`src/rtl/proc_pkg.sv`:
```
// Shared definitions for the 16-bit processor: opcodes, sequencer states,
// instruction field positions and default widths.
package proc_pkg;

    localparam int unsigned PC_W_DEF = 8;
    localparam int unsigned INSTR_W  = 16;
    localparam int unsigned REG_AW   = 4;
    localparam int unsigned DATA_W   = 16;
    localparam int unsigned CNT_W    = 16;

    localparam int unsigned OP_MSB  = 15;
    localparam int unsigned OP_LSB  = 12;
    localparam int unsigned RD_MSB  = 11;
    localparam int unsigned RD_LSB  = 8;
    localparam int unsigned RS1_MSB = 7;
    localparam int unsigned RS1_LSB = 4;
    localparam int unsigned RS2_MSB = 3;
    localparam int unsigned RS2_LSB = 0;
    localparam int unsigned TGT_MSB = 7;

    typedef enum logic [3:0] {
        OP_ADD   = 4'h0,
        OP_SUB   = 4'h1,
        OP_AND   = 4'h2,
        OP_OR    = 4'h3,
        OP_XOR   = 4'h4,
        OP_SHL   = 4'h5,
        OP_SHR   = 4'h6,
        OP_ADDI  = 4'h7,
        OP_SUBI  = 4'h8,
        OP_MOV   = 4'h9,
        OP_BEQZ  = 4'hA,
        OP_JMP   = 4'hB,
        OP_RSV_C = 4'hC,
        OP_RSV_D = 4'hD,
        OP_RSV_E = 4'hE,
        OP_HALT  = 4'hF
    } opcode_e;

    typedef enum logic [2:0] {
        S_FETCH  = 3'd0,
        S_DECODE = 3'd1,
        S_EXEC   = 3'd2,
        S_WB     = 3'd3,
        S_HALT   = 3'd4
    } state_e;

endpackage

```
`src/rtl/instr_field_decode.sv`:
```
// Combinational instruction decode: register addresses, immediate select,
// ALU opcode and instruction class flags.
module instr_field_decode
    import proc_pkg::*;
(
    input  logic [INSTR_W-1:0] ir,
    output logic [REG_AW-1:0]  reg1,
    output logic [REG_AW-1:0]  reg2,
    output logic [REG_AW-1:0]  rd,
    output logic [3:0]         alu_op,
    output logic               is_imm,
    output logic               is_alu,
    output logic               is_beqz,
    output logic               is_jmp,
    output logic               is_rsvd,
    output logic               is_halt
);

    logic [3:0] op;

    assign op = ir[OP_MSB:OP_LSB];

    always_comb begin
        reg1    = ir[RS1_MSB:RS1_LSB];
        reg2    = ir[RS2_MSB:RS2_LSB];
        rd      = ir[RD_MSB:RD_LSB];
        alu_op  = op;
        is_imm  = 1'b0;
        is_alu  = 1'b0;
        is_beqz = 1'b0;
        is_jmp  = 1'b0;
        is_rsvd = 1'b0;
        is_halt = 1'b0;
        case (opcode_e'(op))
            OP_ADD, OP_SUB, OP_AND, OP_OR, OP_XOR, OP_SHL, OP_SHR, OP_MOV: begin
                is_alu = 1'b1;
            end
            OP_ADDI, OP_SUBI: begin
                is_alu = 1'b1;
                is_imm = 1'b1;
            end
            OP_BEQZ: begin
                // Branch tests the register named in the rd field on port 1
                is_beqz = 1'b1;
                reg1    = ir[RD_MSB:RD_LSB];
            end
            OP_JMP:  is_jmp  = 1'b1;
            OP_HALT: is_halt = 1'b1;
            default: is_rsvd = 1'b1;
        endcase
    end

endmodule

```
`src/rtl/instr_ctrl.sv`:
```
// Fetch/decode/control sequencer: owns the PC, fetches over req/valid,
// drives register-file addressing and resolves branches.
module instr_ctrl
    import proc_pkg::*;
#(
    parameter int unsigned     PC_W     = PC_W_DEF,
    parameter logic [PC_W-1:0] RESET_PC = '0
) (
    input  logic               clk,
    input  logic               rst,
    output logic               imem_req,
    output logic [PC_W-1:0]    imem_addr,
    input  logic               imem_valid,
    input  logic [INSTR_W-1:0] imem_rdata,
    input  logic [DATA_W-1:0]  rf_data1,
    output logic [REG_AW-1:0]  reg1,
    output logic [REG_AW-1:0]  reg2,
    output logic               isImmediate,
    output logic [REG_AW-1:0]  wR,
    output logic               writeEnable,
    output logic [3:0]         alu_op,
    output logic               halted,
    output logic               illegal,
    output logic [CNT_W-1:0]   retired
);

    state_e             state_q;
    logic [INSTR_W-1:0] ir_q;
    logic [PC_W-1:0]    pc_q;
    logic [REG_AW-1:0]  wr_q;
    logic               we_q;
    logic               halted_q;
    logic               illegal_q;
    logic [CNT_W-1:0]   retired_q;

    logic [REG_AW-1:0]  rd;
    logic               is_alu;
    logic               is_beqz;
    logic               is_jmp;
    logic               is_rsvd;
    logic               is_halt;

    logic [PC_W-1:0]    pc_inc;
    logic [PC_W-1:0]    target;
    logic               take_target;
    logic [CNT_W-1:0]   retired_inc;

    instr_field_decode u_decode (
        .ir      (ir_q),
        .reg1    (reg1),
        .reg2    (reg2),
        .rd      (rd),
        .alu_op  (alu_op),
        .is_imm  (isImmediate),
        .is_alu  (is_alu),
        .is_beqz (is_beqz),
        .is_jmp  (is_jmp),
        .is_rsvd (is_rsvd),
        .is_halt (is_halt)
    );

    assign pc_inc      = pc_q + PC_W'(1);
    assign target      = PC_W'(ir_q[TGT_MSB:0]);
    assign take_target = is_jmp | (is_beqz & (rf_data1 == '0));
    assign retired_inc = (retired_q == '1) ? retired_q : retired_q + CNT_W'(1);

    // Request is gated by rst so it drops the instant reset is asserted
    assign imem_req    = (state_q == S_FETCH) & ~rst;
    assign imem_addr   = pc_q;
    assign wR          = wr_q;
    assign writeEnable = we_q;
    assign halted      = halted_q;
    assign illegal     = illegal_q;
    assign retired     = retired_q;

    // Sequencer, PC and retirement counter
    always_ff @(posedge clk or posedge rst) begin
        if (rst) begin
            state_q   <= S_FETCH;
            ir_q      <= '0;
            pc_q      <= RESET_PC;
            wr_q      <= '0;
            we_q      <= 1'b0;
            halted_q  <= 1'b0;
            illegal_q <= 1'b0;
            retired_q <= '0;
        end else begin
            illegal_q <= 1'b0;
            case (state_q)
                S_FETCH: begin
                    if (imem_valid) begin
                        ir_q    <= imem_rdata;
                        state_q <= S_DECODE;
                    end
                end
                S_DECODE: begin
                    state_q <= S_EXEC;
                end
                S_EXEC: begin
                    if (is_alu) begin
                        we_q    <= 1'b1;
                        wr_q    <= rd;
                        state_q <= S_WB;
                    end else if (is_halt) begin
                        halted_q <= 1'b1;
                        state_q  <= S_HALT;
                    end else begin
                        pc_q      <= take_target ? target : pc_inc;
                        retired_q <= retired_inc;
                        illegal_q <= is_rsvd;
                        state_q   <= S_FETCH;
                    end
                end
                S_WB: begin
                    we_q      <= 1'b0;
                    pc_q      <= pc_inc;
                    retired_q <= retired_inc;
                    state_q   <= S_FETCH;
                end
                S_HALT: begin
                    state_q <= S_HALT;
                end
                default: begin
                    state_q <= S_FETCH;
                end
            endcase
        end
    end

endmodule

```
`config.mk`:
```
export PLATFORM = ihp-sg13g2
export DESIGN_NAME = instr_ctrl
export DESIGN_NICKNAME = d
export VERILOG_FILES = /design/src/rtl/proc_pkg.sv /design/src/rtl/instr_field_decode.sv /design/src/rtl/instr_ctrl.sv
export SDC_FILE = /design/constraint.sdc
export NUM_CORES = 1
export LEC_CHECK = 0
export ABC_AREA = 1
export BUFFER_PORTS_ARGS = -buffer_cell sg13g2_buf_2
export CORE_AREA = 18 18 111 132
export CTS_BUF_LIST = sg13g2_buf_16
export DETAILED_ROUTE_END_ITERATION = 8
export DIE_AREA = 0 0 129 150
export GPL_TIMING_DRIVEN = 0
export PLACE_DENSITY = 0.7
export SLEW_MARGIN = 30
export SYNTH_ARGS = -nofsm -noshare
export SYNTH_HDL_FRONTEND = slang
export SYNTH_SLANG_ARGS = --single-unit
```
`constraint.sdc`:
```
create_clock -name clk -period 3 [get_ports clk]
set_clock_uncertainty 0.15 [all_clocks]
set_input_delay 0.45 -clock clk [delete_from_list [all_inputs] [get_ports clk]]
set_output_delay 0.45 -clock clk [all_outputs]
set_load 0.01 [all_outputs]
```
==> flow_metrics.py, run 1 <==
metrics = {
    "status": {
        "status": "finished clean",
    },
    "cts": {
        "clk_pin_slew_ps": 20,
        "cts_resized": 0,
        "root_buffer": "buf_16",
        "holdBufCountCts": 0,
        "cts.sinks": 50,
        "insertion_delay_ps": 160,
        "htree_levels": 3,
        "cts_setup_buffers": 0,
        "cts_buffers": 9,
        "cts_buffer_depth": 2,
        "cts_tree": "built",
    },
    "floorplan": {
        "core_area_um2": 10200,
        "initial_core_util": 0.441,
        "row_count": 29,
        "tapCellCount": 0,
        "dieWidth_um": 129,
        "top_level_ports": 80,
        "die_h_um": 150,
        "dieArea_um2": 19400,
    },
    "cells_and_area": {
        "fin_util": 0.567,
        "nets": 423,
        "postLayoutCellArea_um2": 5760,
        "drive_gt1_frac": 0.247,
        "diodes": 0,
        "syn2layout_area_growth_pct": 28.6,
    },
    "timing": {
        "fanout_violations": 0,
        "fmax_mhz": 427,
        "finalHoldViolations": 0,
        "rsz0062_at_grt": "false",
        "slew_headroom": 0.875,
        "setup_tns_ps": 0,
        "tightest_slew_ps": 313,
        "final.min_clock_period_ps": 2340,
        "min_period_over_period": 0.780,
        "setup_violations": 0,
        "maxSlewViolCount": 0,
    },
    "hold_path": {
        "hp-class": "flop to flop",
        "whs_path_depth": 2,
        "min_to": "writeEnable",
        "hold_path.startpoint": "writeEnable",
    },
    "synth": {
        "synth_warnings": 1,
        "synth_area_um2": 4480,
        "synth_cell_types": 23,
        "synthTopCellsByArea": "dfrbpq_1, nand2_1, inv_1",
        "syn_area_per_cell_um2": 15.9,
        "ys_seq_elements": 50,
        "synth_top_area_share": 0.547,
        "ys_seq_area_frac": 0.547,
        "synthCells": 281,
        "synth_top_area_cell": "dfrbpq_1",
        "syn_nets": 316,
        "ys.flop_type": "dfrbpq_1",
    },
    "placed_design": {
        "dp_hpwl_um": 7490,
        "port_buffers": 79,
        "dpl-instance-area_um2": 5320,
        "place_congestion": 0.535,
    },
    "setup_path": {
        "worst-r2r-setup-slack_ps": 660,
        "critPathLaunchType": "flop",
        "arrival_ps": 2240,
        "worstRegToRegCells": 13,
        "r2r-end": "retired[0]",
        "critPathMaxFanout": 8,
        "required_ps": 2890,
        "setup.worst_path.end_class": "flop",
        "crit_type": "flop to flop",
        "reg2reg_from": "retired[0]",
    },
    "global_route": {
        "grt_pass1_vias": 2186,
        "grt_antenna_before_repair": 0,
        "track_usage": 0.0692,
        "grt_max_degree": 9,
        "grt_first_pass_wirelength_um": 14400,
        "grt-ovfl-total": 0,
    },
    "power": {
        "p_leak_uw": 0.311,
        "seqPwrFrac": 0.491,
        "irDropWorstVdd_uv": 3870,
        "internal-power_uw": 2000,
        "p_sw_frac": 0.260,
        "pwr-share-clk": 0.238,
        "powerDensity_nw_per_um2": 470,
        "combPwrFrac": 0.270,
        "p_switching_uw": 703,
    },
    "route": {
        "firstDrtPassIters": 4,
        "vias": 2115,
        "routedWlPerCell_um": 23.7,
        "ant_nets": 0,
        "drc": 0,
        "wirelength_um": 9280,
        "drt-initial-drc-count": 162,
        "vias_per_cell": 5.40,
    },
    "flow_run": {
        "max_cap_viol_count": 0,
    },
}
==> flip-flops by register name, summed over array words and instances (netlist names) <==
signal,count
illegal,1
halted,1
imem_addr,8
ir_q,16
wR,4
retired,16
state_q,3
writeEnable,1
==> power by group through the flow <==
stage / logic [µW] / registers (µW) / clock network [µW]
floorplan: 422 / 1340 / 0
global placement: 699 / 1340 / 0
detailed placement: 742 / 1340 / 0
CTS: 744 / 1330 / 654
global route: 825 / 1360 / 681
finish: 731 / 1330 / 645
==> how the worst max path moves through the flow <==
stage	startpoint	endpoint	slack [ps]	cells after the start
after global routing	retired[0]	retired[12]	410	13
final	retired[0]	retired[0]	660	13
after CTS	retired[0]	retired[0]	630	13
after floorplan	retired[0]	retired[0]	1180	12
after detailed placement	retired[0]	retired[0]	650	13
after global placement	rst	imem_addr[1]	920	2
==> routing by layer <==
metal	track usage	share of wire	up-vias	wire, µm
Metal1	-	-	1171	-
Metal2	0.186	0.57	899	5260
Metal3	0.100	0.41	45	3800
Metal4	0	0.023	0	214
Metal5	0	0	-	0
==> cell families after synthesis <==
kind of cell	Yosys count	share of synthesized area
AOI/OAI and AO/OA	39	0.0838
xor gates and xnor gates	7	0.0227
and+or+nand+nor	119	0.222
muxes	11	0.0446
buffers and inverters	55	0.0802
DFF	50	0.547
==> layout by cell type, fill, tap and decap left out <==
| master | netlist | layout |
|---|---|---|
| a21o_1 | 2 | 2 |
| a21oi_1 | 21 | 21 |
| a22oi_1 | 8 | 8 |
| and2_1 | 2 | 2 |
| buf_1 | 13 | 30 |
| buf_16 | 0 | 9 |
| buf_2 | 0 | 79 |
| buf_4 | 2 | 2 |
| buf_8 | 1 | 1 |
| dfrbpq_1 | 50 | 50 |
| inv_1 | 39 | 45 |
| mux2_1 | 11 | 11 |
| nand2_1 | 51 | 51 |
| nand2_2 | 2 | 2 |
| nand3_1 | 17 | 17 |
| nand4_1 | 3 | 3 |
| nor2_1 | 23 | 23 |
| nor2b_1 | 6 | 6 |
| nor3_1 | 3 | 3 |
| nor3_2 | 4 | 4 |
| nor4_1 | 6 | 6 |
| o21ai_1 | 8 | 8 |
| or2_1 | 2 | 2 |
| xnor2_1 | 2 | 2 |
| xor2_1 | 5 | 5 |
==> area by class of cell <==
class | count | area, µm²
inverter | 39 | 212
timing repair buffer | 96 | 840
sequential | 50 | 2450
multi-input combinational | 176 | 1670
clock inverter | 6 | 32.7
clock buffer | 9 | 408
fill | 565 | 4390
buffer | 16 | 147
==> per-stage QoR <==
stage / setup WS (ps) / power [µW] / cells / hold WS (ps)
floorplan: 1180 / 1760 / 281 / 133
global placement: 917 / 2040 / 360 / 138
detailed placement: 651 / 2080 / 377 / 143
CTS: 633 / 2730 / 392 / 152
global route: 406 / 2860 / 392 / 163
finish: 659 / 2710 / 392 / 145
==> Yosys cell counts (4+ instances only) <==
cell,number
inv_1,39
nor2b_1,6
mux2_1,11
nor4_1,6
a22oi_1,8
buf_1,13
nor2_1,23
a21oi_1,21
nand3_1,17
o21ai_1,8
xor2_1,5
nand2_1,51
nor3_2,4
dfrbpq_1,50
==> critical path, stage by stage, from the launching register on <==
cell and delay [ps]:
dfrbpq_1 240, nand2_2 100, nor3_2 140, nand4_1 260
nor3_2 200, nand4_1 310, nor3_2 150, nand3_1 100
buf_4 120, nand2_2 50, buf_8 90, buf_1 180
nand2_1 100, nand2_1 40
Power figures use the tool's default switching activity.
==> run 2, diff against run 1 <==
Clock period 3 ns to 2.4 ns, I/O delays scaled along.
==> flow_metrics.py, run 2 (same netlist as run 1, synthesis figures left out) <==
metrics = {
    "timing": {
        "fanout_violations": 0,
        "finalHoldViolations": 0,
        "setup_violations": 0,
        "setup_tns_ps": 0,
        "hold_ws_ps": 145,
        "tightest_slew_ps": 313,
        "min_period_over_period": 0.894,
        "fmax_mhz": 466,
        "rsz0062_at_grt": "false",
        "final.min_clock_period_ps": 2140,
        "maxSlewViolCount": 0,
        "slew_headroom": 0.875,
    },
    "route": {
        "dr_wl_metal4_um": 274,
        "drt-initial-drc-count": 178,
        "drc": 0,
        "drt-metal2-wl_um": 5220,
        "ant_nets": 0,
        "routedWlPerCell_um": 23.5,
        "vias_per_cell": 5.44,
        "wirelength_um": 9310,
        "firstDrtPassIters": 8,
        "dr_wl_metal3_um": 3820,
        "vias": 2156,
    },
    "setup_path": {
        "critPathMaxFanout": 8,
        "r2r-end": "retired[0]",
        "crit_family": "simple AND/OR/NAND/NOR gates",
        "required_ps": 2290,
        "critPathLaunchType": "flop",
        "worstRegToRegCells": 15,
        "slowest_stage": "dfrbpq_1",
        "path_buf_inv": 5,
        "crit_type": "flop to flop",
        "worst-r2r-setup-slack_ps": 260,
        "setup.worst_path.end_class": "flop",
        "worstSetupPathDepth": 15,
        "crit_chain": "nand2_2 -> nor3_2 -> nand4_1 -> buf_2 -> nor3_2 -> nand4_1 -> buf_2 -> nor3_2 -> nand3_1 -> buf_4 -> nand2_2 -> buf_8 -> buf_1 -> nand2_1 -> nand2_1",
        "crit_path_frequent_cell": "nor3_2",
        "max_stage_delay_ps": 240,
        "arrival_ps": 2040,
        "reg2reg_from": "retired[0]",
    },
    "global_route": {
        "use_metal3": 0.100,
        "track_usage": 0.0692,
        "grt_pass1_vias": 2186,
        "grt-ovfl-total": 0,
        "grt_antenna_before_repair": 0,
        "grt_first_pass_wirelength_um": 14400,
        "busiest_layer": "Metal2",
        "metal2_usage": 0.186,
        "gr-usage-metal4": 0,
        "grt_max_degree": 9,
    },
    "cts": {
        "insertion_delay_ps": 160,
        "cts_buffers": 9,
        "cts.sinks": 50,
        "root_buffer": "buf_16",
        "cts_buffer_depth": 2,
        "htree_levels": 3,
        "clk_pin_slew_ps": 20,
        "cts_tree": "built",
        "holdBufCountCts": 0,
    },
    "floorplan": {
        "initial_core_util": 0.441,
        "die_h_um": 150,
        "top_level_ports": 80,
        "row_count": 29,
        "dieArea_um2": 19400,
        "dieWidth_um": 129,
        "tapCellCount": 0,
        "core_area_um2": 10200,
    },
    "cells_and_area": {
        "postLayoutCellArea_um2": 5790,
        "nets": 427,
        "syn2layout_area_growth_pct": 29.3,
        "drive_gt1_frac": 0.250,
        "final_common_cell": "buf_2",
        "most-common-layout-cells": "buf_2, nand2_1, dfrbpq_1, inv_1, buf_1",
        "diodes": 0,
    },
    "flow_run": {
        "max_cap_viol_count": 0,
    },
    "hold_path": {
        "whs_path_depth": 2,
        "min_to": "writeEnable",
        "hold_path.startpoint": "writeEnable",
        "hp-class": "flop to flop",
    },
    "placed_design": {
        "dp_hpwl_um": 7490,
        "dpl-instance-area_um2": 5320,
        "place_congestion": 0.535,
        "port_buffers": 79,
    },
    "status": {
        "status": "finished clean",
    },
    "power": {
        "irDropWorstVdd_uv": 4840,
        "p_leak_uw": 0.309,
        "powerDensity_nw_per_um2": 584,
    },
}
-- run 2: report_power, final --
part           switching [µW]  internal, µW
registers                 128          1530
clock network             253           552
logic                     498           417
total                     879          2500
-- run 2: worst reg2reg max path: cells and delay by family, from the launching register on --
family                 cells  stage delay (ps)
AND/OR/NAND/NOR           10             1030
buffers and inverters      5              620
flip-flops                 1              240
-- run 2: cell type report --
class,count,area (µm²)
Fill cell,563,4360
Clock buffer,9,408
Multi-Input combinational cell,176,1670
Timing Repair Buffer,100,873
Clock inverter,6,32.7
Buffer,16,147
Sequential cell,50,2450
Inverter,39,212
-- run 2: worst max-delay path by stage --
stage / endpoint / from
2_1_floorplan: retired[0] / retired[0]
3_3_place_gp: retired[3] / retired[0]
3_5_place_dp: retired[0] / retired[0]
4_1_cts: retired[0] / retired[0]
5_1_grt: retired[12] / retired[0]
6_report: retired[0] / retired[0]
-- run 2: routing by layer --
layer   share of wire  vias to the layer above
Metal4          0.029                        0
Metal1              -                     1177
Metal5              0                        -
Metal2           0.56                      922
Metal3           0.41                       57
-- run 2: repair_timing --
action | 4_1_cts | 5_1_grt
resized for setup | 0 | 0
endpoints found under the setup margin | 0 | 10
setup buffers | 0 | 4
-- run 2: stage by stage --
step / cells / util / total power (µW) / worst slack (ps)
after floorplan: 281 / - / 2200 / 580
after global placement: 360 / 0.512 / 2540 / 344
after detailed placement: 377 / 0.524 / 2600 / 50.7
after CTS: 392 / 0.567 / 3410 / 33.2
after global routing: 396 / 0.570 / 3570 / 66.0
final: 396 / 0.570 / 3380 / 255
==> run 3, diff against run 2 <==
Settings changed: MAX_ROUTING_LAYER from default to Metal4.
==> flow_metrics.py, run 3 (same netlist as run 1, synthesis figures left out) <==
metrics = {
    "status": {
        "status": "finished clean",
    },
    "route": {
        "drt-initial-drc-count": 168,
        "dr_wl_metal4_um": 155,
        "firstDrtPassIters": 4,
        "vias_per_cell": 5.40,
        "dr_wl_metal3_um": 3820,
        "drt-metal2-wl_um": 5350,
        "wirelength_um": 9320,
        "vias": 2137,
        "routedWlPerCell_um": 23.5,
        "drc": 0,
        "ant_nets": 0,
    },
    "global_route": {
        "grt_first_pass_wirelength_um": 14400,
        "grt_max_degree": 9,
        "grt_antenna_before_repair": 0,
        "track_usage": 0.0954,
        "grt-ovfl-total": 0,
        "grt_pass1_vias": 2203,
    },
    "floorplan": {
        "top_level_ports": 80,
        "initial_core_util": 0.441,
        "core_area_um2": 10200,
        "row_count": 29,
        "die_h_um": 150,
        "dieArea_um2": 19400,
        "dieWidth_um": 129,
        "tapCellCount": 0,
    },
    "cells_and_area": {
        "final_common_cell": "buf_2",
        "syn2layout_area_growth_pct": 29.3,
        "multi_input_area_um2": 1670,
        "diodes": 0,
        "nets": 427,
        "fill_cells": 563,
        "most-common-layout-cells": "buf_2, nand2_1, dfrbpq_1, inv_1, buf_1",
        "drive_gt1_frac": 0.250,
        "seqCellArea_um2": 2450,
    },
    "power": {
        "irDropWorstVdd_uv": 4850,
        "p_leak_uw": 0.309,
        "powerDensity_nw_per_um2": 584,
    },
    "timing": {
        "min_period_over_period": 0.892,
        "fmax_mhz": 467,
        "maxSlewViolCount": 0,
        "fanout_violations": 0,
        "tightest_slew_ps": 310,
        "fin_ws_ps": 260,
        "finalHoldViolations": 0,
        "setup_violations": 0,
        "final.min_clock_period_ps": 2140,
        "setup_tns_ps": 0,
        "rsz0062_at_grt": "false",
        "slew_headroom": 0.876,
    },
    "hold_path": {
        "hp-class": "flop to flop",
    },
    "setup_path": {
        "crit_type": "flop to flop",
        "critPathLaunchType": "flop",
        "setup.worst_path.end_class": "flop",
        "arrival_ps": 2030,
        "critPathMaxFanout": 8,
        "required_ps": 2290,
    },
    "cts": {
        "htree_levels": 3,
        "insertion_delay_ps": 160,
        "holdBufCountCts": 0,
        "cts_tree": "built",
        "clk_pin_slew_ps": 20,
        "root_buffer": "buf_16",
        "cts.sinks": 50,
        "cts_buffer_depth": 2,
        "cts_buffers": 9,
        "cts_resized": 0,
        "cts_setup_buffers": 0,
    },
    "placed_design": {
        "place_ws_ps": 50.7,
        "port_buffers": 79,
        "dp_hpwl_um": 7490,
        "place_congestion": 0.667,
    },
    "flow_run": {
        "max_cap_viol_count": 0,
    },
}
==> run 3: cell counts in the layout (fill, tap and decap cells not counted) <==
No cell type changed its count.
==> run 3: critical path: stages (launching register included) <==
cell and delay (ps):
dfrbpq_1 240, nand2_2 100, nor3_2 140, nand4_1 140, buf_2 120, nor3_2 140, nand4_1 130, buf_2 120
nor3_2 100, nand3_1 90, buf_4 120, nand2_2 50, buf_8 80, buf_1 170, nand2_1 90, nand2_1 40
==> run 3: where the power goes <==
group	total, µW	switching (µW)	internal, µW
sequential	1660	130	1530
clock	802	250	552
combinational	915	498	417
total	3380	878	2500
==> run 3: worst paths after layout <==
check,from,to,slack [ps],cells after the start
worst max-delay path,retired[0],retired[0],260,15
worst min-delay path,retired[8],retired[8],150,2
worst max register to register,retired[0],retired[0],260,15
worst min register to register,retired[8],retired[8],150,2
max in group asynchronous,rst,imem_addr[3],1310,4
min in group asynchronous,rst,retired[6],480,3
==> run 3: cell type report <==
type / instances / area share
sequential: 50 / 0.423
multi-input combinational: 176 / 0.288
timing repair buffer: 100 / 0.151
clock buffer: 9 / 0.0705
inverter: 39 / 0.0366
buffer: 16 / 0.0254
clock inverter: 6 / 0.00564
==> run 3: routing by layer <==
layer | up-vias | global-route usage | share of wire
Metal4 | 0 | 0 | 0.017
Metal1 | 1177 | - | -
Metal3 | 32 | 0.100 | 0.41
Metal2 | 928 | 0.184 | 0.57
Metal5 | - | - | 0
==> run 3: metrics by stage <==
stage	power, µW	hold WS, ps	cells	utilization	cell area, µm²
final	3380	147	396	0.570	5790
after global routing	3570	162	396	0.570	5790
after CTS	3410	152	392	0.567	5760
after detailed placement	2600	143	377	0.524	5320
after global placement	2540	138	360	0.512	5200
after floorplan	2200	133	281	-	4480
